**src/rtl/impulse_counter_pkg.sv**
```systemverilog
// impulse_counter_pkg: shared FSM/edge-mode types and address-width helper
package impulse_counter_pkg;
  typedef enum logic [1:0] {ST_IDLE, ST_LOAD, ST_SHIFT} state_e;
  typedef enum logic [1:0] {
    EM_RISE = 2'b00,
    EM_FALL = 2'b01,
    EM_BOTH = 2'b10,
    EM_HALT = 2'b11
  } edge_mode_e;
  function automatic int addr_w(input int n);
    return ($clog2(n) > 1) ? $clog2(n) : 1;
  endfunction
endpackage

```
**src/rtl/impulse_counter_multi_ch_counter.sv**
```systemverilog
// ch_counter: synchronizer, edge detector and saturating counter with sticky overflow for one channel
module ch_counter
  import impulse_counter_pkg::*;
#(
  parameter int CNT_W       = 16,
  parameter int SYNC_STAGES = 2
) (
  input  logic             clk,
  input  logic             rst_n,
  input  logic             i_in,
  input  logic [1:0]       i_mode,
  input  logic             i_snap,
  output logic [CNT_W-1:0] o_cnt,
  output logic             o_ovf
);
  logic [SYNC_STAGES-1:0] r_sync;
  logic                   r_prev;
  logic [CNT_W-1:0]       r_cnt;
  logic                   r_ovf;
  logic                   w_rise, w_fall, w_inc, w_sat;
  assign w_rise = r_sync[SYNC_STAGES-1] & ~r_prev;
  assign w_fall = ~r_sync[SYNC_STAGES-1] & r_prev;
  assign w_sat  = &r_cnt;
  always_comb
    w_inc = (i_mode == EM_RISE) ? w_rise :
            (i_mode == EM_FALL) ? w_fall :
            (i_mode == EM_BOTH) ? (w_rise | w_fall) : 1'b0;
  always_ff @(posedge clk or negedge rst_n)
    if (!rst_n) begin
      r_sync <= '0;
      r_prev <= 1'b0;
    end else begin
      r_sync <= {r_sync[SYNC_STAGES-2:0], i_in};
      r_prev <= r_sync[SYNC_STAGES-1];
    end
  // an edge in the snapshot cycle opens the new window with a count of one
  always_ff @(posedge clk or negedge rst_n)
    if (!rst_n) begin
      r_cnt <= '0;
      r_ovf <= 1'b0;
    end else if (i_snap) begin
      r_cnt <= {{(CNT_W-1){1'b0}}, w_inc};
      r_ovf <= 1'b0;
    end else if (w_inc) begin
      r_cnt <= w_sat ? r_cnt : r_cnt + 1'b1;
      r_ovf <= r_ovf | w_sat;
    end
  assign o_cnt = r_cnt;
  assign o_ovf = r_ovf;
endmodule

```
**src/rtl/impulse_counter_multi.sv**
```systemverilog
// impulse_counter_multi: multi-channel gated impulse counter with serial frame readout per rtc window
module impulse_counter_multi
  import impulse_counter_pkg::*;
#(
  parameter  int NUM_CH      = 8,
  parameter  int CNT_W       = 16,
  parameter  int SYNC_STAGES = 2,
  localparam int ADDR_W      = addr_w(NUM_CH)
) (
  input  logic              clk,
  input  logic              rst_n,
  input  logic [NUM_CH-1:0] ch_in,
  input  logic              rtc_in,
  input  logic [1:0]        edge_mode,
  output logic              serial_out,
  output logic              sl_out,
  output logic [ADDR_W-1:0] ch_addr,
  output logic              ovf_global,
  output logic              ovf_rtc,
  output logic              busy
);
  localparam int BIT_W = $clog2(CNT_W + 1);
  state_e                 r_state, w_next;
  logic [SYNC_STAGES-1:0] r_rtc_sync;
  logic                   r_rtc_prev;
  logic                   w_rtc_rise, w_snap, w_last_bit, w_last_ch;
  logic [CNT_W-1:0]       w_live_cnt [NUM_CH];
  logic [NUM_CH-1:0]      w_live_ovf;
  logic [CNT_W-1:0]       r_shd_cnt [NUM_CH];
  logic [NUM_CH-1:0]      r_shd_ovf;
  logic [CNT_W:0]         r_sh;
  logic [ADDR_W-1:0]      r_addr;
  logic [BIT_W-1:0]       r_bit;
  logic                   r_ovf_global, r_ovf_rtc;
  assign w_rtc_rise = r_rtc_sync[SYNC_STAGES-1] & ~r_rtc_prev;
  assign w_snap     = w_rtc_rise & (r_state == ST_IDLE);
  assign w_last_bit = r_bit == BIT_W'(CNT_W);
  assign w_last_ch  = r_addr == ADDR_W'(NUM_CH - 1);
  for (genvar i = 0; i < NUM_CH; i++) begin : g_ch
    ch_counter #(.CNT_W(CNT_W), .SYNC_STAGES(SYNC_STAGES)) u_ch (
      .clk   (clk),
      .rst_n (rst_n),
      .i_in  (ch_in[i]),
      .i_mode(edge_mode),
      .i_snap(w_snap),
      .o_cnt (w_live_cnt[i]),
      .o_ovf (w_live_ovf[i])
    );
  end
  // rtc ticks arriving mid-frame are dropped but remembered until reset
  always_ff @(posedge clk or negedge rst_n)
    if (!rst_n) begin
      r_rtc_sync <= '0;
      r_rtc_prev <= 1'b0;
      r_ovf_rtc  <= 1'b0;
    end else begin
      r_rtc_sync <= {r_rtc_sync[SYNC_STAGES-2:0], rtc_in};
      r_rtc_prev <= r_rtc_sync[SYNC_STAGES-1];
      r_ovf_rtc  <= r_ovf_rtc | (w_rtc_rise & (r_state != ST_IDLE));
    end
  always_ff @(posedge clk or negedge rst_n)
    if (!rst_n) begin
      r_shd_cnt    <= '{default: '0};
      r_shd_ovf    <= '0;
      r_ovf_global <= 1'b0;
    end else if (w_snap) begin
      r_shd_cnt    <= w_live_cnt;
      r_shd_ovf    <= w_live_ovf;
      r_ovf_global <= |w_live_ovf;
    end
  always_ff @(posedge clk or negedge rst_n)
    if (!rst_n) r_state <= ST_IDLE;
    else r_state <= w_next;
  always_comb
    w_next = (r_state == ST_IDLE) ? (w_rtc_rise ? ST_LOAD : ST_IDLE) :
             (r_state == ST_LOAD) ? ST_SHIFT :
             !w_last_bit ? ST_SHIFT :
             w_last_ch ? ST_IDLE : ST_LOAD;
  always_ff @(posedge clk or negedge rst_n)
    if (!rst_n) begin
      r_sh   <= '0;
      r_bit  <= '0;
      r_addr <= '0;
    end else begin
      r_sh   <= (r_state == ST_LOAD)  ? {r_shd_ovf[r_addr], r_shd_cnt[r_addr]} :
                (r_state == ST_SHIFT) ? {r_sh[CNT_W-1:0], 1'b0} : r_sh;
      r_bit  <= (r_state == ST_SHIFT) ? r_bit + 1'b1 : '0;
      r_addr <= (r_state == ST_SHIFT && w_last_bit) ? (w_last_ch ? '0 : r_addr + 1'b1) : r_addr;
    end
  always_comb begin
    serial_out = (r_state == ST_SHIFT) & r_sh[CNT_W];
    sl_out     = r_state == ST_LOAD;
    busy       = r_state != ST_IDLE;
    ch_addr    = (r_state == ST_IDLE) ? '0 : r_addr;
  end
  assign ovf_global = r_ovf_global;
  assign ovf_rtc    = r_ovf_rtc;
endmodule

```
**config.mk**
```make
export PLATFORM = asap7
export DESIGN_NAME = impulse_counter_multi
export DESIGN_NICKNAME = d
export VERILOG_FILES = /design/src/rtl/impulse_counter_pkg.sv /design/src/rtl/impulse_counter_multi_ch_counter.sv /design/src/rtl/impulse_counter_multi.sv
export SDC_FILE = /design/constraint.sdc
export NUM_CORES = 1
export LEC_CHECK = 0
export BUFFER_PORTS_ARGS = -buffer_cell BUFx2_ASAP7_75t_R
export CAP_MARGIN = 20
export CORE_MARGIN = 1.5
export CORE_UTILIZATION = 63
export CORNER = TC
export DETAILED_ROUTE_END_ITERATION = 10
export GPL_ROUTABILITY_DRIVEN = 0
export HOLD_SLACK_MARGIN = 10.0
export PLACE_DENSITY = 0.84
export SYNTH_ARGS = -nofsm -noshare
export SYNTH_HDL_FRONTEND = slang
export SYNTH_SLANG_ARGS = --single-unit
```
**constraint.sdc**
```tcl
# times in ps, capacitances in fF
create_clock -name clk -period 377 [get_ports clk]
set_input_delay 37.7 -clock clk [delete_from_list [all_inputs] [get_ports clk]]
set_output_delay 37.7 -clock clk [all_outputs]
set_load 2 [all_outputs]
```
### Word level (Yosys, flattened, before mapping)

Cells that the tools add are included.
W data, S select, Z words.

| storage, ports and cells | value |
|---|---|
| output and inout port bits | 8 |
| input bits | 13 |
| bits in registers | 328 |
| logic and storage cells | 239 |

| cells by class | value |
|---|---|
| bitwise logic cells | 55 |
| magnitude comparators | 2 |
| reduce and logical (&&, ||, !) cells | 30 |
| add/subtract/negate cells | 10 |
| multiplexer cells | 79 |
| equal/unequal tests | 14 |

Operators with widths:

| operator | number |
|---|---|
| $mux W16 | 26 |
| $add A16 B1 Y16 const B | 8 |
| $reduce_and A16 Y1 | 8 |
| $bmux W16 S3 | 1 |
| $mux W1 | 43 |
| $mux W17 | 2 |
| $and A1 B1 Y1 | 20 |
| $reduce_bool A2 Y1 | 10 |
| $not A1 Y1 | 17 |
| $or A1 B1 Y1 | 17 |
| $reduce_and A2 Y1 | 8 |
| $ne A2 B2 Y1 const B | 7 |
| $reduce_or A8 Y1 | 1 |
| $mux W2 | 3 |
| $mux W3 | 2 |
| $add A5 B1 Y5 const B | 1 |
| $eq A5 B5 Y1 const B | 1 |
| $mux W5 | 1 |
| $eq A2 B1 Y1 const B | 2 |
| $eq A2 B2 Y1 const B | 2 |
| $ge A4 B4 Y1 const B | 1 |
| $logic_not A2 Y1 | 2 |
| $lt A3 B4 Y1 const B | 1 |
| $not A3 Y4 | 1 |
| 5 further kinds | 5 |

### Logic depth before layout (Yosys ltp)

Gate-level depths: netlist (run 1).

| logic depth | value |
|---|---|
| depth after elaboration | 8 |
| mapped depth | 8 |

### Hierarchy

Synthesis (run 1) repeated with hierarchy kept, for this count alone.

| second synthesis, totals | value |
|---|---|
| cell total of the unflattened synthesis | 1804 |
| area, all modules | 257.395 µm² |

By module, submodules not included:

| module | instances | cells each | area an instance (µm²) |
|---|---|---|---|
| ch_counter | 8 | 122 | 16.636 |
| impulse_counter_multi | 1 | 828 | 124.309 |

### Least setup slack after synthesis (run 1)

No wires, ideal clock.

| timing | value |
|---|---|
| path kind | register to register |
| from | register g_ch[7].u_ch.r_cnt[0] |
| to | register g_ch[7].u_ch.r_cnt[3] |
| setup time | 27.9 ps |
| data arrival time | 277.5 ps |
| cell stages (with the launch flop) | 7 |
| period minus slack after synthesis | 305.5 ps |
| path buffers | 1 |
| slack | 71.5 ps |
| cell sequence | DFFASRHQNx1 > OR5x1 > OR4x1 > BUFx6f > OA211x2 > AND2x4 > AOI211x1 |

| between the ends | value |
|---|---|
| word-level cells in the longest chain between the ends | 4 |

RTL lines:

| what | RTL line | RTL |
|---|---|---|
| from (decl) | impulse_counter_multi_ch_counter.sv:18 | `logic [CNT_W-1:0] r_cnt;` |
| from (signal assigned) | impulse_counter_multi_ch_counter.sv:42 | `r_cnt <= {{(CNT_W-1){1'b0}}, w_inc};` |
| from (signal assigned) | impulse_counter_multi_ch_counter.sv:45 | `r_cnt <= w_sat ? r_cnt : r_cnt + 1'b1;` |
| $add A16 B1 Y16 | impulse_counter_multi_ch_counter.sv:45 |  |
| $mux W16 | impulse_counter_multi_ch_counter.sv:45 |  |
| $mux W16 | impulse_counter_multi_ch_counter.sv:44 | `end else if (w_inc) begin` |
| $mux W16 | impulse_counter_multi_ch_counter.sv:41 | `end else if (i_snap) begin` |

Several ways; a longest one is shown, not always the timed one. The select of a mux whose other input is x is not followed.
A chain may end at the register's enable or synchronous reset.

### Worst setup path after layout (run 1)

| timing | value |
|---|---|
| from | register r_addr[2] |
| to | output port ch_addr[2] |

| between the ends | value |
|---|---|
| word-level cells in the longest chain between the ends | 1 |

RTL lines:

| what | RTL line | RTL |
|---|---|---|
| from (decl) | impulse_counter_multi.sv:32 | `logic [ADDR_W-1:0] r_addr;` |
| from (signal assigned) | impulse_counter_multi.sv:88 | `r_addr <= (r_state == ST_SHIFT && w_last_bit) ? (w_last_ch ? '0 : r_addr + 1'b1) : r_addr;` |
| $mux W3 | impulse_counter_multi.sv:94 | `ch_addr = (r_state == ST_IDLE) ? '0 : r_addr;` |
| to (decl) | impulse_counter_multi.sv:17 | `output logic [ADDR_W-1:0] ch_addr,` |

Every way passes these cells.

==> summary.md, run 1 <==
| Metric | Value |
|---|---|
| Fin. Hold Viols | `0` |
| R2R setup slack | `38 ps` |
| Latest clock arrival within the worst-skew pair | `102 ps` |
| Post-route antenna net violation count | `0` |
| Period utilization | `91.3%` |
| Yosys top cell by area | `DFFASRHQNx1` |
| Crit path from | `r_addr[2]$_DFFE_PN0P_` |
| RR Startpoint | `g_ch[0].u_ch.o_cnt[8]$_DFFE_PN0P_` |
| Max frequency | `2.91 GHz` |
| Die Y | `22.8 um` |
| Reg-to-Reg End | `g_ch[0].u_ch.o_cnt[11]$_DFFE_PN0P_` |
| DR WL M3 | `2.38 mm` |
| Die Width | `22.8 um` |
| Die ar. | `521 sq um` |
| CORE AREA | `391 sq um` |
| # nets final | `2057` |
| Ys flop type | `DFFASRHQNx1` |
| Largest net degree at the start of global routing | `132` |
| Worst-case reg-to-reg path depth | `5` |
| Num CTS Buffers | `41` |
| Leak | `193 nW` |
| Grt total ovfl | `0` |
| First-pass GRT wire length | `7.62 mm` |
| Synth unique cells | `39` |
| Critical path class | `flop to primary output` |
| Max-slew headroom | `20.4%` |
| TNS Setup | `0 ps` |
| Pwr Total | `3.80 mW` |
| Final core occ | `71.5%` |
| Synthesized area per cell | `0.150 sq um` |
| H-tree depth | `2` |
| Top post-synthesis cells by area | `DFFASRHQNx1 50%, NAND2x1 6.2%, OA211x2 5.7%, OA21x2 4.5%, OR3x1 3.7%` |
| Max Cap Viol | `0` |
| Pwr dens | `13600 mW/mm^2` |
| Post-cts resize count | `0` |
| Post-synth ARST share | `100%` |
| Crit path required time | `339 ps` |
| DP HPWL | `3.30 mm` |
| Vias in the first global route | `15069` |
| Share of the synthesized area in the top cell type | `50.2%` |
| Slew Viols, Final | `0` |
| Fin crit period | `344 ps` |
| Pre-antenna DRT Iters | `4` |
| Compound-gate portion of the synthesized area | `21.8%` |
| # rows | `73` |
| Detailed router's first-iteration violation count | `553` |
| Synthesized area | `248 sq um` |
| Clk_skew | `8.28 ps` |
| Wire length on M4 | `648 um` |
| Total wire length | `4.75 mm` |
| M2 WL | `1.62 mm` |
| Antenna Cells | `0` |
| Main combinational cell family by area after synthesis | `compound AO/OA/AOI/OAI gates` |
| Worst-Margin Slew | `255 ps` |
| Adder-Cell Fraction of Synth Area | `0%` |
| Area Overhead vs Synth | `12.8%` |
| CTS tree | `done` |
| Ys Warns | `1` |
| CP Launch Type | `flop` |
| Unrepaired setup endpoints after global routing | `no` |
| Longest Clk Path Bufs | `3` |
| GRT Total Usage | `10.9%` |
| CP Data Arrival Time | `306 ps` |
| Initial Util | `63.4%` |
| Worst-path maximum fanout | `13` |
| Final setup viols | `0` |
| PortBufs | `20` |
| CP endpoint | `ch_addr[2]` |
| Xor-xnor portion of the synthesized cell area | `0.659%` |
| Hold crit path type | `input pin to async pin` |
| Clock Sinks | `328` |
| Worst setup EP type | `primary output` |
| Clock Tree Root | `BUFx4` |
| Simple-gate share of the synthesized area | `21.0%` |
| Vias | `16953` |
| Gate Count Post-Synth | `1652` |
| DRC violations left | `0` |
| Clk pin slew, worst setup/hold paths | `17 ps` |
| Num ports | `21` |
| VDD IR max | `4.76 mV` |
| Routed vias/inst | `7.65` |
| Share of post-route cells with drive strength above 1 | `26.5%` |
| #FFs+latches synth | `328` |
| Outcome | `complete, no violations` |
| Sequential fraction of the synthesis area | `50.2%` |
| WL/cell | `2.14 um` |
## worst min-delay path by stage
stage,from,endpoint,cells past startpoint
4_1_cts,rst_n,g_ch[6].u_ch.o_cnt[8]$_DFFE_PN0P_,5
3_5_place_dp,rst_n,g_ch[6].u_ch.r_prev$_DFF_PN0_,1
2_1_floorplan,rst_n,g_ch[0].u_ch.o_cnt[0]$_DFFE_PN0P_,0
3_3_place_gp,rst_n,g_ch[6].u_ch.o_cnt[10]$_DFFE_PN0P_,1
6_report,rst_n,g_ch[6].u_ch.o_cnt[8]$_DFFE_PN0P_,5
5_1_grt,rst_n,g_ch[6].u_ch.o_cnt[8]$_DFFE_PN0P_,5
## metal layers
layer / vias to the layer above / global-route usage, %
M1: 6151 / -
M2: 9439 / 27.1
M3: 1243 / 21.9
M4: 118 / 2.45
M5: 2 / 1.89
M6: 0 / 0
M7: - / 0
## stage by stage
stage / std cells / hold WS [ps] / setup slack (ps) / instance area, sq um
floorplan: 1979 / 16.5 / 71.5 / 262
global placement: 2096 / 41.5 / 48.5 / 265
detailed placement: 2096 / 40.6 / 46.8 / 265
CTS: 2214 / 13.3 / 8.84 / 279
global route: 2216 / 12.2 / 17.7 / 279
finish: 2216 / 16.7 / 32.8 / 279
## where the power goes
| group | internal (mW) | leakage (nW) | switching (mW) |
|---|---|---|---|
| clock network | 0.512 | 13.9 | 0.367 |
| logic | 0.663 | 124 | 0.619 |
| registers | 1.36 | 54.3 | 0.280 |
## area by class of cell
type | instances | area [sq um]
fillers | 1904 | 111
clock inverters | 3 | 0.219
flip-flops and latches | 328 | 124
repair buffers | 120 | 10.5
clock buffers | 66 | 10.2
inverters | 179 | 7.84
multi-input cells | 1046 | 108
well taps | 146 | 4.26
tie cells | 328 | 14.3
## registers in the layout, indices dropped and copies added (netlist names)
register and flops:
ovf_global 1, g_ch.u_ch.o_ovf 8, r_bit 5, r_shd_cnt 128, r_state 2, r_rtc_prev 1, r_sh 17, r_shd_ovf 8
g_ch.u_ch.o_cnt 128, g_ch.u_ch.r_sync 16, r_addr 3, g_ch.u_ch.r_prev 8, r_rtc_sync 2, ovf_rtc 1
## synthesized netlist by cell type, types with 32 or more instances
library cell    n
AND2x2         72
AND3x1         61
AO21x1         50
AOI21x1        70
BUFx2          82
DFFASRHQNx1   328
INVx1         178
NAND2x1       175
NOR2x1         46
OA211x2       122
OA21x2        109
OAI21x1        59
OR2x2          32
OR3x1         105
OR4x1          38
## cells by family after synthesis
group                  after synthesis
AND/OR/NAND/NOR                    569
XOR/XNOR                            10
flip-flops                         328
AO/OA/AOI/OAI                      467
other                                1
buffers and inverters              277
## critical path, cell delays in order (launching register included)
cell         delay, ps
DFFASRHQNx1         61
INVx1               49
BUFx3               47
AND2x2              25
BUFx2               21
## cells in the final DEF (no fill, tap or decap), drive strengths merged, types with 10 or more instances in the layout
master,Yosys,routed
OAI21,59,59
AND3,61,61
AND2,73,73
INV,179,182
NAND2,175,175
NOR3,12,12
OR5,11,11
DFFASRHQN,328,328
OR2,32,32
AOI211,11,11
OR4,39,39
TIEHI,1,328
AOI21,70,70
OR3,105,105
OA211,122,122
AO21,50,50
OA21,109,109
BUF,98,186
NOR2,46,46
AO31,10,10
AO221,15,15
## repair_timing
action / CTS / global route
hold endpoints to repair: 337 / 0
setup buffers: 0 / 2
endpoints found under the setup margin: 0 / 1
hold buffers: 49 / 0
No activity file was read; power rests on OpenSTA's default activity.
==> run 2, diff against run 1 <==
--- a/config.mk
+++ b/config.mk
@@ -13,7 +13,7 @@
 export DETAILED_ROUTE_END_ITERATION = 10
 export GPL_ROUTABILITY_DRIVEN = 0
 export HOLD_SLACK_MARGIN = 10.0
-export PLACE_DENSITY = 0.84
+export PLACE_DENSITY_LB_ADDON = 0.2
 export SYNTH_ARGS = -nofsm -noshare
 export SYNTH_HDL_FRONTEND = slang
 export SYNTH_SLANG_ARGS = --single-unit
==> run 2 against run 1 <==
- die area is the same
- critical path type is now flop to flop
- largest cell class unchanged
- wire length grew 1.6%
- combinational power is essentially flat
==> summary.md, run 2 (synthesized netlist as in run 1, its figures left out) <==
| Metric | Value |
|---|---|
| Largest stage delay, worst path | `86 ps (+25 ps)` |
| Fin crit period | `375 ps (+30.9 ps)` |
| Fin. Hold Viols | `0 (unchanged)` |
| Unrepaired setup endpoints after global routing | `no` |
| Crit path required time | `468 ps (+128 ps)` |
| M2 WL | `1.69 mm (+4.4%)` |
| Worst setup EP type | `flop` |
| Commonest cells after routing, fill and taps aside | `328 x DFFASRHQNx1, 328 x TIEHIx1, 178 x INVx1, 175 x NAND2x1, 122 x OA211x2` |
| PortBufs | `20 (unchanged)` |
| Leak | `191 nW (-0.74%)` |
| Seq pwr share | `43.8% (+0.6 points)` |
| Final core occ | `71.3% (-0.25 points)` |
| Area occupied by registers | `124 sq um (unchanged)` |
| Vias in the first global route | `14986 (-0.55%)` |
| Pwr dens | `13500 mW/mm^2 (-1.1%)` |
| Area of the multi-input gates | `108 sq um (unchanged)` |
| CP max-delay cell | `OA211x2` |
| Pwr Total | `3.75 mW (-1.5%)` |
| Pre-antenna DRT Iters | `4 (unchanged)` |
| Slew Viols, Final | `0 (unchanged)` |
| Initial Util | `63.4% (unchanged)` |
| TNS Setup | `0 ps (unchanged)` |
| Share of post-route cells with drive strength above 1 | `26.2% (-0.32 points)` |
| Die Y | `22.8 um (unchanged)` |
| Max frequency | `2.67 GHz (-8.2%)` |
| # nets final | `2049 (-0.39%)` |
| Critical path class | `flop to flop` |
| Worst-Margin Slew | `194 ps (-60.7 ps)` |
| VDD IR max | `4.33 mV (-9.0%)` |
| Hold crit path type | `input pin to flop` |
| CTS tree | `done` |
| DR WL M3 | `2.40 mm (+0.92%)` |
| Antenna Cells | `0 (unchanged)` |
| Clk pin slew, worst setup/hold paths | `16 ps (about the same)` |
| Grt total ovfl | `0 (unchanged)` |
| Final setup viols | `0 (unchanged)` |
| Fill cells | `1927 (+1.2%)` |
| Psw | `1.26 mW (-0.38%)` |
| Area Overhead vs Synth | `12.4%` |
| Wire length on M4 | `620 um (-4.3%)` |
| Largest net degree at the start of global routing | `80 (-39%)` |
| Worst-path maximum fanout | `72 (+59)` |
| Sw Share | `33.6% (+0.37 points)` |
| Clk_skew | `7.92 ps (-0.362 ps)` |
| Detailed router's first-iteration violation count | `546 (-1.3%)` |
| Num ports | `21 (unchanged)` |
| DRC violations left | `0 (unchanged)` |
| Max-slew headroom | `39.4% (+19 points)` |
| Clock Sinks | `328 (unchanged)` |
| Clk pwr share | `22.1% (-1.0 points)` |
| CP Launch Type | `flop` |
| Period utilization | `99.5% (+8.2 points)` |
| Latest clock arrival within the worst-skew pair | `101 ps (about the same)` |
| Die Width | `22.8 um (unchanged)` |
| First-pass GRT wire length | `7.72 mm (+1.4%)` |
| Vias | `17068 (+0.68%)` |
| Clock Tree Root | `BUFx4` |
| Num CTS Buffers | `40 (-2.4%)` |
| Post-route antenna net violation count | `0 (unchanged)` |
| # rows | `73 (unchanged)` |
| GRT Total Usage | `11.0% (+0.18 points)` |
| Longest Clk Path Bufs | `3 (unchanged)` |
| Pint | `2.49 mW (-2.0%)` |
| Total wire length | `4.83 mm (+1.6%)` |
| DP HPWL | `3.31 mm (+0.15%)` |
| CORE AREA | `391 sq um (unchanged)` |
| CP Data Arrival Time | `466 ps (+159 ps)` |
| R2R setup slack | `2 ps (-36 ps)` |
| Die ar. | `521 sq um (unchanged)` |
| WL/cell | `2.19 um (+2.1%)` |
| Outcome | `complete, no violations` |
| Logic pwr share | `34.1% (+0.4 points)` |
| H-tree depth | `2 (unchanged)` |
| Max Cap Viol | `0 (unchanged)` |
| Cells along the critical path | `AND2x2 -> INVx2 -> OR3x1 -> BUFx10 -> OA211x2 -> AO21x1` |
| Routed vias/inst | `7.73 (+1.1%)` |
run 2: cell types whose count changed in the layout (fill, tap and decap cells not counted), sizes merged:
cell	change
BUF	-9
run 2: final cells by class:
type	instances	share of cell area [%]
Tie cell	328	5.15
Sequential cell	328	44.7
Tap cell	146	1.53
Multi-Input combinational cell	1046	38.7
Clock buffer	64	3.41
Clock inverter	3	0.0785
Timing Repair Buffer	113	3.67
Inverter	179	2.82
run 2: repair_timing:
item / in CTS / in global routing
setup endpoints to repair: 1 / 0
setup buffers: 1 / 0
hold endpoints to repair: 95 / 1
hold buffers: 49 / 1
run 2: critical path: cells and delay by family, from the launching register on:
kind            cells  cell delay [ps]
buf+inv             2               52
flops               1               68
compound gates      2              110
simple gates        2               81
run 2: power groups by stage:
stage	sequential, mW	combinational, mW	clock, mW
after CTS	1.64	1.27	0.833
after detailed placement	1.66	1.25	0
final	1.64	1.28	0.828
after global routing	1.66	1.34	0.871
after floorplan	1.61	1.09	0
after global placement	1.66	1.24	0
run 2: worst paths after layout:
path,start,cells past startpoint,endpoint
worst max register to register,r_state[1]$_DFF_PN0_,6,g_ch[0].u_ch.o_cnt[11]$_DFFE_PN0P_
worst max-delay path,r_state[1]$_DFF_PN0_,6,g_ch[0].u_ch.o_cnt[11]$_DFFE_PN0P_
worst min-delay path,ch_in[3],6,g_ch[3].u_ch.r_sync[0]$_DFF_PN0_
worst min register to register,g_ch[1].u_ch.r_sync[0]$_DFF_PN0_,1,g_ch[1].u_ch.r_sync[1]$_DFF_PN0_
max in group asynchronous,rst_n,6,g_ch[0].u_ch.o_cnt[4]$_DFFE_PN0P_
min in group asynchronous,rst_n,6,r_shd_cnt[94]$_DFFE_PN0P_
run 2: stage by stage:
stage          cell area [sq um]  cells  worst slack (ps)  hold WS [ps]
2_1_floorplan                262   1979              71.5          16.5
3_3_place_gp                 265   2089              47.4          43.2
3_5_place_dp                 265   2089              43.7          43.2
4_1_cts                      278   2206              29.5          15.8
5_1_grt                      278   2207              15.3          14.8
6_report                     278   2207              1.91          22.0
run 2: metal layers:
metal | global-route usage, % | up-vias | part of all wire [%]
M7 | 0 | - | 0
M2 | 27.9 | 9619 | 35
M6 | 0 | 0 | 0
M3 | 21.8 | 1204 | 50
M4 | 2.27 | 112 | 13
M5 | 2.33 | 0 | 2.4
M1 | - | 6133 | -
==> run 3, diff against run 2 <==
--- a/config.mk
+++ b/config.mk
@@ -14,6 +14,7 @@
 export GPL_ROUTABILITY_DRIVEN = 0
 export HOLD_SLACK_MARGIN = 10.0
 export PLACE_DENSITY_LB_ADDON = 0.2
+export RECOVER_POWER = 50
 export SYNTH_ARGS = -nofsm -noshare
 export SYNTH_HDL_FRONTEND = slang
 export SYNTH_SLANG_ARGS = --single-unit
==> run 3 against run 2 <==
- the flow now finishes with violations (max-slew violations)
- register-to-register slack about the same
- design area shrank 0.16%
- combinational power about the same
- global-route usage unchanged
- clock-buffer cell count unchanged
- hold slack got worse by 0.29 ps
- clock power is essentially flat
- final cell count unchanged
- wire length is 0.14% higher
- sequential share of layout area up 0.073 points
- via count up 0.58%
- utilization decreased by 0.12 points
- critical endpoint unchanged
==> summary.md, run 3 (synthesized netlist as in run 1, its figures left out) <==
| Metric | Value |
|---|---|
| Die ar. | `521 sq um (unchanged)` |
| Slew Viols, Final | `110 (+110)` |
| R2R setup slack | `0.8 ps (about the same)` |
| GRT Total Usage | `11.0% (unchanged)` |
| Final setup viols | `0 (unchanged)` |
| Die Y | `22.8 um (unchanged)` |
| Hold crit path type | `input pin to flop` |
| Fin. Hold Viols | `0 (unchanged)` |
| CP Data Arrival Time | `467 ps (+2 ps)` |
| # rows | `73 (unchanged)` |
| First-pass GRT wire length | `7.72 mm (unchanged)` |
| Beginning of the worst hold path | `ch_in[3]` |
| Worst-Margin Slew | `332 ps (+138 ps)` |
| DRC violations left | `0 (unchanged)` |
| Longest Clk Path Bufs | `3 (unchanged)` |
| Crit path required time | `468 ps (about the same)` |
| Fill cells | `1934 (+0.36%)` |
| Finished Layout Cells | `2207 (unchanged)` |
| Pwr Total | `3.75 mW (about the same)` |
| Die Width | `22.8 um (unchanged)` |
| Num CTS Buffers | `40 (unchanged)` |
| Largest net degree at the start of global routing | `80 (unchanged)` |
| Total wire length | `4.84 mm (+0.14%)` |
| Post-route antenna net violation count | `0 (unchanged)` |
| Num ports | `21 (unchanged)` |
| Worst-path maximum fanout | `72 (unchanged)` |
| Area post-placement | `265 sq um (unchanged)` |
| Max frequency | `2.66 GHz (-0.30%)` |
| TNS Setup | `0 ps (unchanged)` |
| Commonest cells after routing, fill and taps aside | `328 x DFFASRHQNx1, 328 x TIEHIx1, 178 x INVx1, 175 x NAND2x1, 122 x OA211x2` |
| Antenna Cells | `0 (unchanged)` |
| Max-slew headroom | `-3.74% (-43 points)` |
| DP HPWL | `3.31 mm (unchanged)` |
| VDD IR max | `4.34 mV (about the same)` |
| Latest clock arrival within the worst-skew pair | `101 ps (about the same)` |
| Cell count of the worst hold path | `6 (unchanged)` |
| Grt total ovfl | `0 (unchanged)` |
| Final non-filler cell area | `278 sq um (-0.16%)` |
| Worst-case reg-to-reg path depth | `6 (unchanged)` |
| Clock Tree Root | `BUFx4` |
| PortBufs | `20 (unchanged)` |
| Share of post-route cells with drive strength above 1 | `26.2% (unchanged)` |
| Cell count after placement | `2089 (unchanged)` |
| WL/cell | `2.19 um (+0.14%)` |
| # nets final | `2049 (unchanged)` |
| Critical path class | `flop to flop` |
| CTS tree | `done` |
| Worst setup EP type | `flop` |
| Failing checks | `max-slew violations` |
| Unrepaired setup endpoints after global routing | `no` |
| Routed vias/inst | `7.78 (+0.58%)` |
| Vias | `17167 (+0.58%)` |
| CORE AREA | `391 sq um (unchanged)` |
| WHS Endpoint | `g_ch[3].u_ch.r_sync[0]$_DFF_PN0_` |
| Vias in the first global route | `14986 (unchanged)` |
| Pre-antenna DRT Iters | `4 (unchanged)` |
| Initial Util | `63.4% (unchanged)` |
| Pwr dens | `13500 mW/mm^2 (+0.21%)` |
| Final core occ | `71.2% (-0.12 points)` |
| Max Cap Viol | `0 (unchanged)` |
| RR Startpoint | `r_state[1]$_DFF_PN0_` |
| CP Launch Type | `flop` |
| Clk pin slew, worst setup/hold paths | `16 ps (about the same)` |
| Outcome | `finished, violations left` |
| H-tree depth | `2 (unchanged)` |
| Reg-to-Reg End | `g_ch[0].u_ch.o_cnt[11]$_DFFE_PN0P_` |
| Fin crit period | `376 ps (+1.11 ps)` |
| Period utilization | `99.8% (+0.30 points)` |
| Clock Sinks | `328 (unchanged)` |
| Detailed router's first-iteration violation count | `544 (-0.37%)` |
| Clk_skew | `7.45 ps (-0.470 ps)` |
| Leak | `190 nW (-0.43%)` |
| Area Overhead vs Synth | `12.2%` |
run 3: cell types whose count changed in the layout (fill, tap and decap cells not counted):
cell / change
BUFx2: +7
BUFx6f: -3
BUFx3: -2
BUFx8: -2
run 3: worst max-delay path, stage by stage (launching register included):
cell and delay, ps:
DFFASRHQNx1 68, AND2x2 36, INVx2 15, OR3x1 46, BUFx10 37, OA211x2 87, AO21x1 24
run 3: layer usage:
layer	routed length, um	global-route usage, %	up-vias
M1	-	-	6133
M2	1680	27.9	9626
M3	2400	21.8	1282
M4	632	2.27	118
M5	116	2.33	4
M6	0	0	4
M7	2	0	-
run 3: repair_timing:
action	in CTS	in global routing
hold buffers	49	1
endpoints found under the hold margin	95	1
setup buffers	1	0
endpoints found under the setup margin	1	0
run 3: area by class of cell:
cell class / instances / area, sq um / share of cell area (%)
flip-flops and latches: 328 / 124 / 44.7
multi-input cells: 1046 / 108 / 38.8
clock inverters: 3 / 0.219 / 0.0787
repair buffers: 113 / 9.75 / 3.51
clock buffers: 64 / 9.49 / 3.41
inverters: 179 / 7.84 / 2.82
well taps: 146 / 4.26 / 1.53
tie cells: 328 / 14.3 / 5.16
run 3: through the flow:
step,hold slack [ps],setup slack (ps)
after floorplan,16.5,71.5
after global placement,43.2,47.4
after detailed placement,43.2,43.7
after CTS,15.8,29.5
after global routing,14.8,15.3
final,21.7,0.799
run 3: worst max-delay path by stage:
| stage | from | endpoint | depth (start not counted) |
|---|---|---|---|
| after detailed placement | g_ch[7].u_ch.o_cnt[3]$_DFFE_PN0P_ | g_ch[7].u_ch.o_cnt[14]$_DFFE_PN0P_ | 5 |
| after global routing | r_addr[2]$_DFFE_PN0P_ | ch_addr[2] | 4 |
| after floorplan | g_ch[7].u_ch.o_cnt[0]$_DFFE_PN0P_ | g_ch[7].u_ch.o_cnt[3]$_DFFE_PN0P_ | 6 |
| final | r_state[1]$_DFF_PN0_ | g_ch[0].u_ch.o_cnt[11]$_DFFE_PN0P_ | 6 |
| after global placement | g_ch[7].u_ch.o_cnt[3]$_DFFE_PN0P_ | g_ch[7].u_ch.o_cnt[3]$_DFFE_PN0P_ | 5 |
| after CTS | r_addr[2]$_DFFE_PN0P_ | ch_addr[2] | 4 |
run 3: power breakdown:
group	switching [mW]	internal, mW
sequential	0.278	1.36
clock	0.360	0.470
combinational	0.625	0.653
